<file path="src/rtl/fir_ctrl_pkg.sv">
// Shared encodings and defaults for the FIR coefficient SRAM sequencer.
package fir_ctrl_pkg;

  localparam int unsigned COEFF_W = 16;
  localparam int unsigned ADDR_W  = 4;
  localparam int unsigned NUM_W   = 6;
  localparam int unsigned N_W     = 5;
  localparam int unsigned CNT_W   = 4;

  localparam int unsigned DEF_NUM_COEFF = 12;
  localparam int unsigned DEF_POS_TAPS  = 7;
  localparam int unsigned DEF_NEG_TAPS  = 5;
  localparam int unsigned DEF_ACC_CYC   = 8;
  localparam int unsigned SAMPLE_PERIOD = 20;

  typedef enum logic [1:0] {
    IDLE     = 2'd0,
    LOAD     = 2'd1,
    RUN_WAIT = 2'd2,
    ACC      = 2'd3
  } fir_state_e;

  // One filter RAM port cycle: chip select, write enable, both bank addresses, data, index.
  typedef struct packed {
    logic               csn;
    logic               wrn;
    logic [ADDR_W-1:0]  addr_pos;
    logic [ADDR_W-1:0]  addr_neg;
    logic [COEFF_W-1:0] wr_data;
    logic [NUM_W-1:0]   num;
  } ram_port_t;

  localparam ram_port_t RAM_IDLE = '{csn: 1'b1, wrn: 1'b1, addr_pos: '0,
                                     addr_neg: '0, wr_data: '0, num: '0};

endpackage

</file>
<file path="src/rtl/fir_coeff_seq_ctrl_if.sv">
// Host coefficient stream, sample strobe and filter RAM control bundle.
interface fir_coeff_seq_ctrl_if;
  import fir_ctrl_pkg::*;

  logic               iEnSample_600k;
  logic               iLoadStart;
  logic               iCoeffValid;
  logic [COEFF_W-1:0] iCoeffData;
  logic               oCoeffReady;
  logic               oLoadDone;
  logic               oRunEn;
  logic               oCoeffiUpdateFlag;
  logic               oCsnRam;
  logic               oWrnRam;
  logic [ADDR_W-1:0]  oAddrRam_pos;
  logic [ADDR_W-1:0]  oAddrRam_neg;
  logic [COEFF_W-1:0] oWrDtRam;
  logic [NUM_W-1:0]   oNumOfCoeff;

  modport master (
    output iEnSample_600k, iLoadStart, iCoeffValid, iCoeffData,
    input  oCoeffReady, oLoadDone, oRunEn, oCoeffiUpdateFlag, oCsnRam, oWrnRam,
           oAddrRam_pos, oAddrRam_neg, oWrDtRam, oNumOfCoeff
  );

  modport slave (
    input  iEnSample_600k, iLoadStart, iCoeffValid, iCoeffData,
    output oCoeffReady, oLoadDone, oRunEn, oCoeffiUpdateFlag, oCsnRam, oWrnRam,
           oAddrRam_pos, oAddrRam_neg, oWrDtRam, oNumOfCoeff
  );

endinterface

</file>
<file path="src/rtl/fir_tap_addr_gen.sv">
// ACC cycle counter with saturating pos/neg read addresses; addresses are
// presented as next-cycle values so the parent can register them with no extra latency.
module fir_tap_addr_gen
  import fir_ctrl_pkg::*;
#(
  parameter int unsigned P_POS_TAPS = DEF_POS_TAPS,
  parameter int unsigned P_NEG_TAPS = DEF_NEG_TAPS,
  parameter int unsigned P_ACC_CYC  = DEF_ACC_CYC
) (
  input  logic              clk,
  input  logic              rst_n,
  input  logic              i_start,
  input  logic              i_clear,
  output logic              o_last_c,
  output logic [ADDR_W-1:0] o_pos_c,
  output logic [ADDR_W-1:0] o_neg_c
);

  localparam logic [CNT_W-1:0] LP_ACC     = CNT_W'(P_ACC_CYC);
  localparam logic [CNT_W-1:0] LP_POS_MAX = CNT_W'(P_POS_TAPS);
  localparam logic [CNT_W-1:0] LP_NEG_MAX = CNT_W'(P_NEG_TAPS);

  logic [CNT_W-1:0] r_cnt;
  logic [CNT_W-1:0] w_cnt_nxt;

  // c runs 1..P_ACC_CYC during a sweep and rests at 0 otherwise
  always_comb begin
    w_cnt_nxt = '0;
    if (i_clear) begin
      w_cnt_nxt = '0;
    end else if (i_start) begin
      w_cnt_nxt = CNT_W'(1);
    end else if ((r_cnt != '0) && (r_cnt != LP_ACC)) begin
      w_cnt_nxt = r_cnt + CNT_W'(1);
    end
  end

  assign o_last_c = (r_cnt == LP_ACC);
  assign o_pos_c  = ADDR_W'((w_cnt_nxt > LP_POS_MAX) ? LP_POS_MAX : w_cnt_nxt);
  assign o_neg_c  = ADDR_W'((w_cnt_nxt > LP_NEG_MAX) ? LP_NEG_MAX : w_cnt_nxt);

  always_ff @(posedge clk or negedge rst_n) begin
    if (!rst_n) begin
      r_cnt <= '0;
    end else begin
      r_cnt <= w_cnt_nxt;
    end
  end

endmodule

</file>
<file path="src/rtl/fir_coeff_seq_ctrl.sv">
// FIR coefficient SRAM sequencer: host load into pos/neg banks, then one read
// sweep of both banks per sample strobe.
module fir_coeff_seq_ctrl
  import fir_ctrl_pkg::*;
#(
  parameter int unsigned P_NUM_COEFF = DEF_NUM_COEFF,
  parameter int unsigned P_POS_TAPS  = DEF_POS_TAPS,
  parameter int unsigned P_NEG_TAPS  = DEF_NEG_TAPS,
  parameter int unsigned P_ACC_CYC   = DEF_ACC_CYC
) (
  input  logic                  iClk_12M,
  input  logic                  iRsn,
  fir_coeff_seq_ctrl_if.slave   bus
);

  localparam logic [N_W-1:0]    LP_LAST_N   = N_W'(P_NUM_COEFF);
  localparam logic [ADDR_W-1:0] LP_CTR_ADDR = ADDR_W'(P_POS_TAPS);

  fir_state_e       r_state, w_state_nxt;
  ram_port_t        r_ram, w_ram_nxt;
  logic             r_ready, w_ready_nxt;
  logic             r_done, w_done_nxt;
  logic             r_run_en, w_run_en_nxt;
  logic             r_flag, w_flag_nxt;
  logic             r_load_pend, w_load_pend_nxt;
  logic [N_W-1:0]   r_n, w_n_nxt, w_n_inc;
  logic             w_xfer, w_start, w_go_load, w_acc_last;
  logic [ADDR_W-1:0] w_acc_pos, w_acc_neg;

  assign w_xfer    = bus.iCoeffValid & r_ready;
  assign w_n_inc   = r_n + N_W'(1);
  assign w_start   = (r_state == RUN_WAIT) & bus.iEnSample_600k & ~bus.iLoadStart;
  // A load request during ACC waits for the sweep to finish
  assign w_go_load = (bus.iLoadStart && (r_state != ACC)) ||
                     ((r_state == ACC) && w_acc_last && (r_load_pend || bus.iLoadStart));

  fir_tap_addr_gen #(
    .P_POS_TAPS (P_POS_TAPS),
    .P_NEG_TAPS (P_NEG_TAPS),
    .P_ACC_CYC  (P_ACC_CYC)
  ) u_tap_addr_gen (
    .clk      (iClk_12M),
    .rst_n    (iRsn),
    .i_start  (w_start),
    .i_clear  (w_go_load),
    .o_last_c (w_acc_last),
    .o_pos_c  (w_acc_pos),
    .o_neg_c  (w_acc_neg)
  );

  always_ff @(posedge iClk_12M or negedge iRsn) begin
    if (!iRsn) begin
      r_state <= IDLE;
    end else begin
      r_state <= w_state_nxt;
    end
  end

  always_comb begin
    w_state_nxt     = r_state;
    w_ram_nxt       = r_ram;
    w_ram_nxt.csn   = 1'b1;
    w_ram_nxt.wrn   = 1'b1;
    w_ready_nxt     = 1'b0;
    w_done_nxt      = 1'b0;
    w_flag_nxt      = 1'b0;
    w_run_en_nxt    = r_run_en;
    w_load_pend_nxt = r_load_pend;
    w_n_nxt         = r_n;

    case (r_state)
      IDLE: ;
      LOAD: begin
        w_ready_nxt = 1'b1;
        w_flag_nxt  = 1'b1;
        if (!bus.iLoadStart && w_xfer) begin
          w_n_nxt           = w_n_inc;
          w_ram_nxt.csn     = 1'b0;
          w_ram_nxt.wrn     = 1'b0;
          w_ram_nxt.wr_data = bus.iCoeffData;
          w_ram_nxt.num     = NUM_W'(w_n_inc);
          // Odd h(n) go to pos bank, even to neg bank, final one is the centre tap
          if (w_n_inc[0]) begin
            w_ram_nxt.addr_pos = ADDR_W'((w_n_inc + N_W'(1)) >> 1);
            w_ram_nxt.addr_neg = '0;
          end else if (w_n_inc == LP_LAST_N) begin
            w_ram_nxt.addr_pos = LP_CTR_ADDR;
            w_ram_nxt.addr_neg = '0;
          end else begin
            w_ram_nxt.addr_pos = '0;
            w_ram_nxt.addr_neg = ADDR_W'(w_n_inc >> 1);
          end
          if (w_n_inc == LP_LAST_N) begin
            w_state_nxt  = RUN_WAIT;
            w_ready_nxt  = 1'b0;
            w_done_nxt   = 1'b1;
            w_run_en_nxt = 1'b1;
          end
        end
      end
      RUN_WAIT: begin
        if (w_start) begin
          w_state_nxt        = ACC;
          w_ram_nxt.csn      = 1'b0;
          w_ram_nxt.addr_pos = w_acc_pos;
          w_ram_nxt.addr_neg = w_acc_neg;
        end
      end
      ACC: begin
        if (bus.iLoadStart) begin
          w_load_pend_nxt = 1'b1;
        end
        if (w_acc_last) begin
          w_state_nxt = RUN_WAIT;
        end else begin
          w_ram_nxt.csn      = 1'b0;
          w_ram_nxt.addr_pos = w_acc_pos;
          w_ram_nxt.addr_neg = w_acc_neg;
        end
      end
      default: w_state_nxt = IDLE;
    endcase

    if (w_go_load) begin
      w_state_nxt     = LOAD;
      w_ready_nxt     = 1'b1;
      w_flag_nxt      = 1'b1;
      w_run_en_nxt    = 1'b0;
      w_load_pend_nxt = 1'b0;
      w_n_nxt         = '0;
    end
  end

  always_ff @(posedge iClk_12M or negedge iRsn) begin
    if (!iRsn) begin
      r_ram       <= RAM_IDLE;
      r_ready     <= 1'b0;
      r_done      <= 1'b0;
      r_run_en    <= 1'b0;
      r_flag      <= 1'b0;
      r_load_pend <= 1'b0;
      r_n         <= '0;
    end else begin
      r_ram       <= w_ram_nxt;
      r_ready     <= w_ready_nxt;
      r_done      <= w_done_nxt;
      r_run_en    <= w_run_en_nxt;
      r_flag      <= w_flag_nxt;
      r_load_pend <= w_load_pend_nxt;
      r_n         <= w_n_nxt;
    end
  end

  assign bus.oCoeffReady       = r_ready;
  assign bus.oLoadDone         = r_done;
  assign bus.oRunEn            = r_run_en;
  assign bus.oCoeffiUpdateFlag = r_flag;
  assign bus.oCsnRam           = r_ram.csn;
  assign bus.oWrnRam           = r_ram.wrn;
  assign bus.oAddrRam_pos      = r_ram.addr_pos;
  assign bus.oAddrRam_neg      = r_ram.addr_neg;
  assign bus.oWrDtRam          = r_ram.wr_data;
  assign bus.oNumOfCoeff       = r_ram.num;

endmodule

</file>
<file path="src/flat_wrapper.sv">
// flat-port wrapper written by rule: the top's interface ports become plain ports
module fir_coeff_seq_ctrl_flat import fir_ctrl_pkg::*;
#(
  parameter int unsigned P_NUM_COEFF = DEF_NUM_COEFF,
  parameter int unsigned P_POS_TAPS  = DEF_POS_TAPS,
  parameter int unsigned P_NEG_TAPS  = DEF_NEG_TAPS,
  parameter int unsigned P_ACC_CYC   = DEF_ACC_CYC
)
  (iClk_12M, iRsn, bus_iEnSample_600k, bus_iLoadStart, bus_iCoeffValid, bus_iCoeffData, bus_oCoeffReady, bus_oLoadDone, bus_oRunEn, bus_oCoeffiUpdateFlag, bus_oCsnRam, bus_oWrnRam, bus_oAddrRam_pos, bus_oAddrRam_neg, bus_oWrDtRam, bus_oNumOfCoeff);
  fir_coeff_seq_ctrl_if bus_i ();
  input  logic iClk_12M;
  input  logic iRsn;
  input wire logic [$bits(bus_i.iEnSample_600k)-1:0] bus_iEnSample_600k;
  input wire logic [$bits(bus_i.iLoadStart)-1:0] bus_iLoadStart;
  input wire logic [$bits(bus_i.iCoeffValid)-1:0] bus_iCoeffValid;
  input wire logic [$bits(bus_i.iCoeffData)-1:0] bus_iCoeffData;
  output wire logic [$bits(bus_i.oCoeffReady)-1:0] bus_oCoeffReady;
  output wire logic [$bits(bus_i.oLoadDone)-1:0] bus_oLoadDone;
  output wire logic [$bits(bus_i.oRunEn)-1:0] bus_oRunEn;
  output wire logic [$bits(bus_i.oCoeffiUpdateFlag)-1:0] bus_oCoeffiUpdateFlag;
  output wire logic [$bits(bus_i.oCsnRam)-1:0] bus_oCsnRam;
  output wire logic [$bits(bus_i.oWrnRam)-1:0] bus_oWrnRam;
  output wire logic [$bits(bus_i.oAddrRam_pos)-1:0] bus_oAddrRam_pos;
  output wire logic [$bits(bus_i.oAddrRam_neg)-1:0] bus_oAddrRam_neg;
  output wire logic [$bits(bus_i.oWrDtRam)-1:0] bus_oWrDtRam;
  output wire logic [$bits(bus_i.oNumOfCoeff)-1:0] bus_oNumOfCoeff;
  assign bus_i.iEnSample_600k = bus_iEnSample_600k;
  assign bus_i.iLoadStart = bus_iLoadStart;
  assign bus_i.iCoeffValid = bus_iCoeffValid;
  assign bus_i.iCoeffData = bus_iCoeffData;
  assign bus_oCoeffReady = bus_i.oCoeffReady;
  assign bus_oLoadDone = bus_i.oLoadDone;
  assign bus_oRunEn = bus_i.oRunEn;
  assign bus_oCoeffiUpdateFlag = bus_i.oCoeffiUpdateFlag;
  assign bus_oCsnRam = bus_i.oCsnRam;
  assign bus_oWrnRam = bus_i.oWrnRam;
  assign bus_oAddrRam_pos = bus_i.oAddrRam_pos;
  assign bus_oAddrRam_neg = bus_i.oAddrRam_neg;
  assign bus_oWrDtRam = bus_i.oWrDtRam;
  assign bus_oNumOfCoeff = bus_i.oNumOfCoeff;
  fir_coeff_seq_ctrl #(.P_NUM_COEFF(P_NUM_COEFF), .P_POS_TAPS(P_POS_TAPS), .P_NEG_TAPS(P_NEG_TAPS), .P_ACC_CYC(P_ACC_CYC)) u_core (.iClk_12M(iClk_12M), .iRsn(iRsn), .bus(bus_i));
endmodule
</file>
<file path="config.mk">
export PLATFORM = ihp-sg13g2
export DESIGN_NAME = fir_coeff_seq_ctrl_flat
export DESIGN_NICKNAME = d
export VERILOG_FILES = /design/src/rtl/fir_ctrl_pkg.sv /design/src/rtl/fir_coeff_seq_ctrl_if.sv /design/src/rtl/fir_tap_addr_gen.sv /design/src/rtl/fir_coeff_seq_ctrl.sv /design/src/flat_wrapper.sv
export SDC_FILE = /design/constraint.sdc
export NUM_CORES = 1
export LEC_CHECK = 0
export BUFFER_PORTS_ARGS = -buffer_cell sg13g2_buf_4
export CAP_MARGIN = 20
export CORE_MARGIN = 20
export CORE_UTILIZATION = 55
export DETAILED_ROUTE_END_ITERATION = 16
export MAX_ROUTING_LAYER = Metal4
export PLACE_DENSITY = 0.87
export SLEW_MARGIN = 20
export SYNTH_ARGS = -nofsm -noshare
export SYNTH_HDL_FRONTEND = slang
export SYNTH_SLANG_ARGS = --single-unit
</file>
<file path="constraint.sdc">
create_clock -name iClk_12M -period 1.7 [get_ports iClk_12M]
set_input_delay 0.085 -clock iClk_12M [delete_from_list [all_inputs] [get_ports iClk_12M]]
set_output_delay 0.085 -clock iClk_12M [all_outputs]
set_load 0.005 [all_outputs]
</file>
## Word-level counts from Yosys, hierarchy flattened

Index checks and enable logic that the tools add are counted.

| word-level totals | value |
|---|---|
| input bits | 21 |
| flip-flop bits (word level) | 47 |
| output and inout bits | 36 |

| cells by class | value |
|---|---|
| order comparisons | 2 |
| bitwise gates (word level) | 4 |
| add/sub/neg operators | 3 |
| multiplexer cells | 40 |
| reduce and logical (&&, ||, !) cells | 22 |
| equality and inequality tests | 14 |

Operators by type and width:

| cell | number |
|---|---|
| 2-to-1 mux 32 bit | 1 |
| 2-to-1 mux 8 bit | 3 |
| one-hot mux 8 bit (3 select lines) | 1 |
| 2-to-1 mux 4 bit | 5 |
| 2-to-1 mux 1 bit | 19 |
| 2-to-1 mux 5 bit | 3 |
| adder 5 x 1 -> 5 bit (second input constant) | 2 |
| 2-to-1 mux 2 bit | 5 |
| nonzero test 2 bit | 5 |
| inequality test 3 x 2 -> 1 bit (second input constant) | 3 |
| greater-than comparator 4 x 3 -> 1 bit (second input constant) | 2 |
| nonzero test 4 bit | 2 |
| 2-to-1 mux 7 bit | 1 |
| inequality test 2 bit (second input constant) | 3 |
| one-hot mux 2 bit (3 select lines) | 1 |
| AND reduction 2 bit | 3 |
| equality test 5 x 4 -> 1 bit (second input constant) | 1 |
| logical AND 1 bit | 5 |
| AND reduction 5 bit | 1 |
| adder 4 x 1 -> 4 bit (second input constant) | 1 |
| equality test 2 bit (second input constant) | 2 |
| equality test 4 bit (second input constant) | 1 |
| inequality test 4 bit (second input constant) | 1 |
| AND reduction 4 bit | 1 |
| 10 further kinds | 13 |

## Logic depth before layout (Yosys ltp)

Gate-level depths: netlist of run 1.

| logic depth | value |
|---|---|
| word-level depth | 9 |
| depth in mapped cells | 8 |
| gate-level depth less buffers | 6 |

## By module

A second synthesis of run 1 with hierarchy kept.

| second synthesis, totals | value |
|---|---|
| cell total of the unflattened synthesis | 233 |
| area, all modules | 4268.8 µm² |

By module, submodules not included:

| module | sequential area each (µm²) | area each (µm²) | instances | cells an instance |
|---|---|---|---|---|
| fir_coeff_seq_ctrl | 2106.5 | 3668.3 | 1 | 188 |
| fir_tap_addr_gen | 196.0 | 600.6 | 1 | 45 |

## Least setup slack after synthesis of run 1

OpenSTA, ideal clock, no wires.

| timing | value |
|---|---|
| kind | register to register |
| start point | register u_core.r_state[1] |
| end point | register u_core.r_ram, in the netlist u_core.bus.oAddrRam_neg[2] |
| library setup time | 0.129 ns |
| buffers on the path | 2 |
| data arrival time | 0.867 ns |
| stages on the path, launching flop included | 9 |
| setup slack | 0.703 ns |
| cell sequence | dfrbpq_1 nand2b_2 or2_2 buf_8 inv_8 nor3_2 buf_8 nor2_1 a22oi_1 |

| between the ends | value |
|---|---|
| word-level cells in the longest chain between the ends | 9 |

RTL lines:

| what | line | source |
|---|---|---|
| start, declared | fir_coeff_seq_ctrl.sv:19 | `fir_state_e r_state, w_state_nxt;` |
| start signal, assigned | fir_coeff_seq_ctrl.sv:55 | `r_state <= w_state_nxt;` |
| equality test 2 bit (on tied branches) | fir_coeff_seq_ctrl.sv:32, fir_coeff_seq_ctrl.sv:71, fir_coeff_seq_ctrl.sv:35 |  |
| AND 1 bit / logical AND 1 bit (equally long branches) (2 in series) | fir_coeff_seq_ctrl.sv:32, fir_coeff_seq_ctrl.sv:35 |  |
| 2-to-1 mux 4 bit / logical OR 1 bit (equally long branches) | fir_tap_addr_gen.sv:31, fir_coeff_seq_ctrl.sv:34 |  |
| 2-to-1 mux 4 bit | fir_tap_addr_gen.sv:29 | `if (i_clear) begin` |
| greater-than comparator 4 x 3 -> 1 bit | fir_tap_addr_gen.sv:40 | `assign o_neg_c = ADDR_W'((w_cnt_nxt > LP_NEG_MAX) ? LP_NEG_MAX : w_cnt_nxt);` |
| 2-to-1 mux 4 bit | fir_tap_addr_gen.sv:40 |  |
| 2-to-1 mux 8 bit (on tied branches) | fir_coeff_seq_ctrl.sv:113, fir_coeff_seq_ctrl.sv:102 |  |
| one-hot mux 8 bit (3 select lines) | fir_coeff_seq_ctrl.sv:71 | `case (r_state)` |
| end signal, assigned | fir_coeff_seq_ctrl.sv:144 | `r_ram <= w_ram_nxt;` |
| end, declared | fir_coeff_seq_ctrl.sv:20 | `ram_port_t r_ram, w_ram_nxt;` |

Parallel ways exist; a longest one is shown, timed or not. The select of a mux whose other input is x is not followed.
A chain may end at the register's enable or synchronous reset.

## Final worst setup path of run 1

| timing | value |
|---|---|
| start point | register u_core.r_state[1] |
| end point | register u_core.r_ram, in the netlist u_core.bus.oWrDtRam[12] |

| between the ends | value |
|---|---|
| word-level cells in the longest chain between the ends | 2 |

RTL lines:

| what | line |
|---|---|
| equality test 2 x 1 -> 1 bit | fir_coeff_seq_ctrl.sv:71 |
| AND reduction 2 bit (no line) | - |

No other way between the ends.

==> flow_metrics.tcl, run 1 <==
set metrics [dict create \
    layout_commonest_cell "buf_4" \
    die_y_um 127 \
    drive_gt1_share_pct 26.8 \
    via_per_inst 5.78 \
    path_clk_slew_ps 40 \
    cts.sink_count 47 \
    postCtsHoldBufs 0 \
    ant_nets 0 \
    core-area_um2 7220 \
    max_stage_delay_ps 250 \
    critPathRequiredTime_ps 1810 \
    dr.max_layer_used "Metal4" \
    grt_first_pass_wirelength_um 11600 \
    grt-ovfl-total 0 \
    start_kind "flip-flop" \
    setup_tns_ps 0 \
    hpwlAfterDp_um 5910 \
    cts_buffer_depth 2 \
    stdcell_count 284 \
    area_growth_pct 19.8 \
    tap_cells 0 \
    syn_area_um2 4180 \
    finalCritPeriodShare_pct 76.3 \
    path_cells "nand2b_2 -> or2_2 -> buf_1 -> buf_1 -> mux2_1" \
    status "finished clean" \
    pre_cts_slack_ps 422 \
    drv_slew 0 \
    diodes 0 \
    hold_ws_ps 47.1 \
    power_density_nw_per_um2 747 \
    ys_ff_latch 47 \
    place.gp.congestion 0.599 \
    post-cts-setup-buffers 0 \
    cp-startpoint "u_core.r_state[1]" \
    io_pins 57 \
    drtIter0Drc 65 \
    ctsHtreeMaxLevel 3 \
    cts_made_buffers 9 \
    clockRootBuffer "buf_4" \
    arrival_ps 1400 \
    grt_pass1_vias 1761 \
    metal2_length_um 3680 \
    first_pass_iters 4 \
    routed-wl-metal3_um 3500 \
    avgSynthCellArea_um2 19.3 \
    portBuffers 55 \
    r2r_start "u_core.r_state[1]" \
    synth_cells 216 \
    rsz0062_at_grt "no" \
    drc 0 \
    worstPathMaxFanout 8 \
    finalCriticalPeriod_ps 1300 \
    hold_viol 0 \
    vias 1642 \
    finalSetupViolations 0 \
    dieArea_um2 16200 \
    yosys_warnings 1 \
    critPathBufInv 2 \
    most-common-layout-cells "buf_4, dfrbpq_1, nor2_1" \
    critical_path_class "flip-flop to flip-flop" \
    fin_skew_ps 3.94 \
    slew_headroom_pct 85.5 \
    drv_cap 0 \
    cpMostUsedCell "buf_1" \
    power.leakage_nw 175 \
    dp_cells 274 \
    metal4_length_um 69 \
    ir_drop_v 0.00436 \
    setup_ws_ps 403 \
    synth.distinct_cells 37 \
    fp-row-count 22 \
    finish.utilization_pct 69.2 \
    grt_max_degree 9 \
    track_usage_pct 9.19 \
    cp_top_family "buffers and inverters" \
    start_util_pct 57.8 \
    antenna_found_initial 0 \
    max_slew.worst_pin.slew_ps 363 \
    endpoint_kind "flip-flop" \
    hp-class "input pin to flip-flop" \
    clk_latency_ps 230 \
    min_from "bus_iCoeffData[7]" \
    syn_nets 237 \
    max_freq_mhz 771 \
    drv_fanout 0 \
    wl_per_cell_um 25.5 \
    wl_um 7260 \
    cts.repair.resized 0 \
    cts_tree "built" \
    crit_slowest_cell "dfrbpq_1" \
    die_w_um 127 \
    fin_nets 306 \
    seq_area_frac_synth_pct 55.1 \
]
## worst reg2reg max path, stage delays in order (launching register included)
cell and delay, ps:
dfrbpq_1 250, nand2b_2 140, or2_2 160, buf_1 180, buf_1 240, mux2_1 220
## path summary, 6_finish.rpt
check,slack (ps),endpoint,cells after the start
min in group asynchronous,70,u_core.u_tap_addr_gen.r_cnt[2],1
worst max-delay path,400,u_core.bus.oWrDtRam[12],5
max in group asynchronous,1120,u_core.bus.oWrDtRam[10],3
worst max register to register,400,u_core.bus.oWrDtRam[12],5
worst min register to register,290,u_core.bus.oNumOfCoeff[0],2
worst min-delay path,50,u_core.bus.oWrDtRam[7],2
## registers in the layout, summed over array words and instances, names as in the netlist
register,cells
u_core.bus.oAddrRam_neg,4
u_core.bus.oLoadDone,1
u_core.bus.oWrnRam,1
u_core.bus.oCoeffReady,1
u_core.bus.oWrDtRam,16
u_core.r_load_pend,1
u_core.r_state,2
u_core.bus.oAddrRam_pos,4
u_core.bus.oCoeffiUpdateFlag,1
u_core.bus.oRunEn,1
u_core.r_n,5
u_core.bus.oNumOfCoeff,5
u_core.bus.oCsnRam,1
u_core.u_tap_addr_gen.r_cnt,4
## layer usage
layer / track usage (%) / vias up
Metal3: 10.9 / 16
Metal5: - / -
Metal2: 16.2 / 734
Metal1: - / 892
Metal4: 0 / 0
## metrics by stage
step | instance area, um^2 | total power, W
2_1_floorplan | 4180 | 0.00279
3_3_place_gp | 4870 | 0.00331
3_5_place_dp | 4870 | 0.00335
4_1_cts | 5000 | 0.00377
5_1_grt | 5000 | 0.00393
6_report | 5000 | 0.00374
## logic make-up (layout without fill, tap and decap cells)
group	count (synthesis)	in the layout	share of synthesized area, %
AOI/OAI and AO/OA	34	34	8.34
xor gates and xnor gates	15	15	5.21
buffers and inverters	24	92	7.04
DFF	47	47	55.1
muxes	16	16	6.95
other	1	1	0.174
and+or+nand+nor	79	79	17.2
## power breakdown
group,switching (W),total [W],internal [W]
sequential,0.000189,0.00225,0.00206
combinational,0.000438,0.00107,0.000633
clock,0.000217,0.000413,0.000196
total,0.000844,0.00374,0.00289
## layout make-up
| type | count | area, um^2 |
|---|---|---|
| Timing Repair Buffer | 69 | 900 |
| Tie cell | 1 | 7.26 |
| Clock inverter | 1 | 5.44 |
| Multi-Input combinational cell | 144 | 1570 |
| Fill cell | 334 | 2220 |
| Inverter | 13 | 83.5 |
| Sequential cell | 47 | 2300 |
| Clock buffer | 9 | 131 |
## cells in the mapped netlist, drive strengths merged
cell type  number  share of area (%)
dfrbpq         47                 55
nor2           28                5.0
mux2           16                7.0
a21oi          15                3.4
inv            13                2.0
nand2          13                2.4
buf            11                5.0
xnor2          11                3.8
o21ai           9                2.0
nor2b           7                1.6
nand2b          6                1.4
nand3           5                1.1
nor3            5                1.3
or2             5                1.2
a22oi           4                1.0
xor2            4                1.4
a21o            3               0.91
a221oi          3                1.0
nor4            3                1.3
and2            2               0.43
nand4           2               0.52
and4            1               0.35
nand3b          1               0.30
or3             1               0.30
tielo           1               0.17
Power figures use the tool's default switching activity.
==> run 2: changes to the inputs <==
--- a/config.mk
+++ b/config.mk
@@ -8,10 +8,10 @@
 export BUFFER_PORTS_ARGS = -buffer_cell sg13g2_buf_4
 export CAP_MARGIN = 20
 export CORE_MARGIN = 20
-export CORE_UTILIZATION = 55
+export CORE_UTILIZATION = 54
 export DETAILED_ROUTE_END_ITERATION = 16
 export MAX_ROUTING_LAYER = Metal4
-export PLACE_DENSITY = 0.87
+export PLACE_DENSITY = 0.85
 export SLEW_MARGIN = 20
 export SYNTH_ARGS = -nofsm -noshare
 export SYNTH_HDL_FRONTEND = slang
==> constraint.sdc (replaced) <==
create_clock -name iClk_12M -period 1.2 [get_ports iClk_12M]
set_input_delay 0.06 -clock iClk_12M [delete_from_list [all_inputs] [get_ports iClk_12M]]
set_output_delay 0.06 -clock iClk_12M [all_outputs]
set_load 0.005 [all_outputs]
==> flow_metrics.tcl, run 2 (synthesis results as in run 1) <==
set metrics [dict create \
    status "finished clean" \
    setup_tns_ps 0 \
    arrival_ps 1230 \
    grt-ovfl-total 0 \
    fp-row-count 22 \
    drv_cap 0 \
    drv_slew 0 \
    diodes 0 \
    grt_pass1_vias 1751 \
    place_area_um2 4940 \
    holdPathEnd "u_core.r_load_pend" \
    clockRootBuffer "buf_4" \
    min_from "bus_iLoadStart" \
    max_freq_mhz 890 \
    power_density_nw_per_um2 1040 \
    endpoint_kind "flip-flop" \
    regToRegSetupSlack_ps 80 \
    cts_buffer_depth 2 \
    finalCritPeriodShare_pct 93.6 \
    clk_latency_ps 230 \
    ir_drop_v 0.00589 \
    whs_path_depth 3 \
    finalInstanceArea_um2 5100 \
    reg2regPathDepth 5 \
    wl_um 7420 \
    critPathRequiredTime_ps 1310 \
    ant_nets 0 \
    hold_viol 0 \
    ctsHtreeMaxLevel 3 \
    place.gp.congestion 0.589 \
    seq_power_share_pct 59.5 \
    p_sw_share_pct 22.6 \
    track_usage_pct 8.92 \
    layout_commonest_cell "buf_4" \
    internal_power_w 0.00412 \
    area_growth_pct 22.2 \
    r2r_start "u_core.r_state[1]" \
    cts_made_buffers 9 \
    finalSetupViolations 0 \
    power.switching_w 0.00120 \
    vias 1674 \
    drc 0 \
    tap_cells 0 \
    wl_per_cell_um 25.0 \
    drtIter0Drc 77 \
    start_util_pct 57.5 \
    antenna_found_initial 0 \
    worstPathMaxFanout 7 \
    postCtsHoldBufs 0 \
    die_y_um 128 \
    hold_ws_ps 23.0 \
    grt_max_degree 9 \
    most-common-layout-cells "buf_4, dfrbpq_1, nor2_1" \
    fin_nets 319 \
    drive_gt1_share_pct 26.6 \
    hp-class "input pin to flip-flop" \
    dieArea_um2 16400 \
    comb_power_share_pct 29.4 \
    power.leakage_nw 171 \
    via_per_inst 5.64 \
    reg2reg_to "u_core.bus.oWrDtRam[11]" \
    slew_headroom_pct 89.7 \
    path_clk_slew_ps 50 \
    finalCriticalPeriod_ps 1120 \
    max_slew.worst_pin.slew_ps 259 \
    start_kind "flip-flop" \
    clkPwrFrac_pct 11.1 \
    cts_tree "built" \
    io_pins 57 \
    portBuffers 55 \
    critical_path_class "flip-flop to flip-flop" \
    drv_fanout 0 \
    core-area_um2 7260 \
    first_pass_iters 4 \
    hpwlAfterDp_um 5880 \
    die_w_um 128 \
    fin_skew_ps 5.70 \
    cts.sink_count 47 \
    grt_first_pass_wirelength_um 11500 \
    largest_reg_flops 16 \
]
-- run 2: cell count changes in the layout (fill, tap and decap cells not counted) --
cell	delta
buf_1	+10
buf_2	+3
-- run 2: worst max path at each step --
| stage | start | endpoint | depth (start not counted) |
|---|---|---|---|
| after floorplan | u_core.r_state[1] | u_core.bus.oAddrRam_neg[2] | 8 |
| after global placement | u_core.r_state[1] | u_core.bus.oAddrRam_neg[0] | 7 |
| after detailed placement | u_core.r_state[1] | u_core.bus.oAddrRam_neg[0] | 7 |
| after CTS | u_core.r_state[1] | u_core.bus.oAddrRam_neg[0] | 7 |
| after global routing | u_core.bus.oCoeffReady | u_core.bus.oWrDtRam[11] | 5 |
| final | u_core.r_state[1] | u_core.bus.oWrDtRam[11] | 5 |
-- run 2: repair_timing --
| item | CTS | global route |
|---|---|---|
| setup endpoints to repair | 0 | 2 |
| resized for setup | 0 | 1 |
| setup buffers | 0 | 3 |
| endpoints found under the hold margin | 0 | 0 |
-- run 2: final cells by class --
cell class / instances / area, um^2
tie cells: 1 / 7.26
flip-flops and latches: 47 / 2300
clock inverters: 1 / 5.44
fillers: 341 / 2160
inverters: 13 / 83.5
repair buffers: 82 / 1000
clock buffers: 9 / 131
multi-input cells: 144 / 1570
-- run 2: power by group through the flow --
stage	Combinational [W]	Clock, W	Sequential (W)
3_5_place_dp	0.00157	0	0.00320
3_3_place_gp	0.00156	0	0.00317
5_1_grt	0.00172	0.000665	0.00321
4_1_cts	0.00159	0.000615	0.00317
6_report	0.00157	0.000591	0.00317
2_1_floorplan	0.000814	0	0.00314
-- run 2: critical path, stage by stage, from the launching register on --
cell	delay [ps]
dfrbpq_1	230
nand2b_2	150
or2_2	210
buf_1	100
buf_1	150
mux2_1	170
-- run 2: through the flow --
stage	util (%)	setup slack, ps	total power (W)	instances
finish	70.2	76.7	0.00532	297
global route	70.2	-14.7	0.00560	297
CTS	69.9	51.5	0.00538	294
detailed placement	68.0	68.5	0.00477	284
global placement	68.0	114	0.00473	284
floorplan	-	203	0.00395	216
-- run 2: per-layer routing --
layer | routed length (um) | share of wire (%) | track usage, % | vias up
Metal2 | 3920 | 53 | 16.2 | 730
Metal1 | - | - | - | 927
Metal5 | 0 | 0 | - | -
Metal4 | 98 | 1.3 | 0 | 0
Metal3 | 3400 | 46 | 10.2 | 17
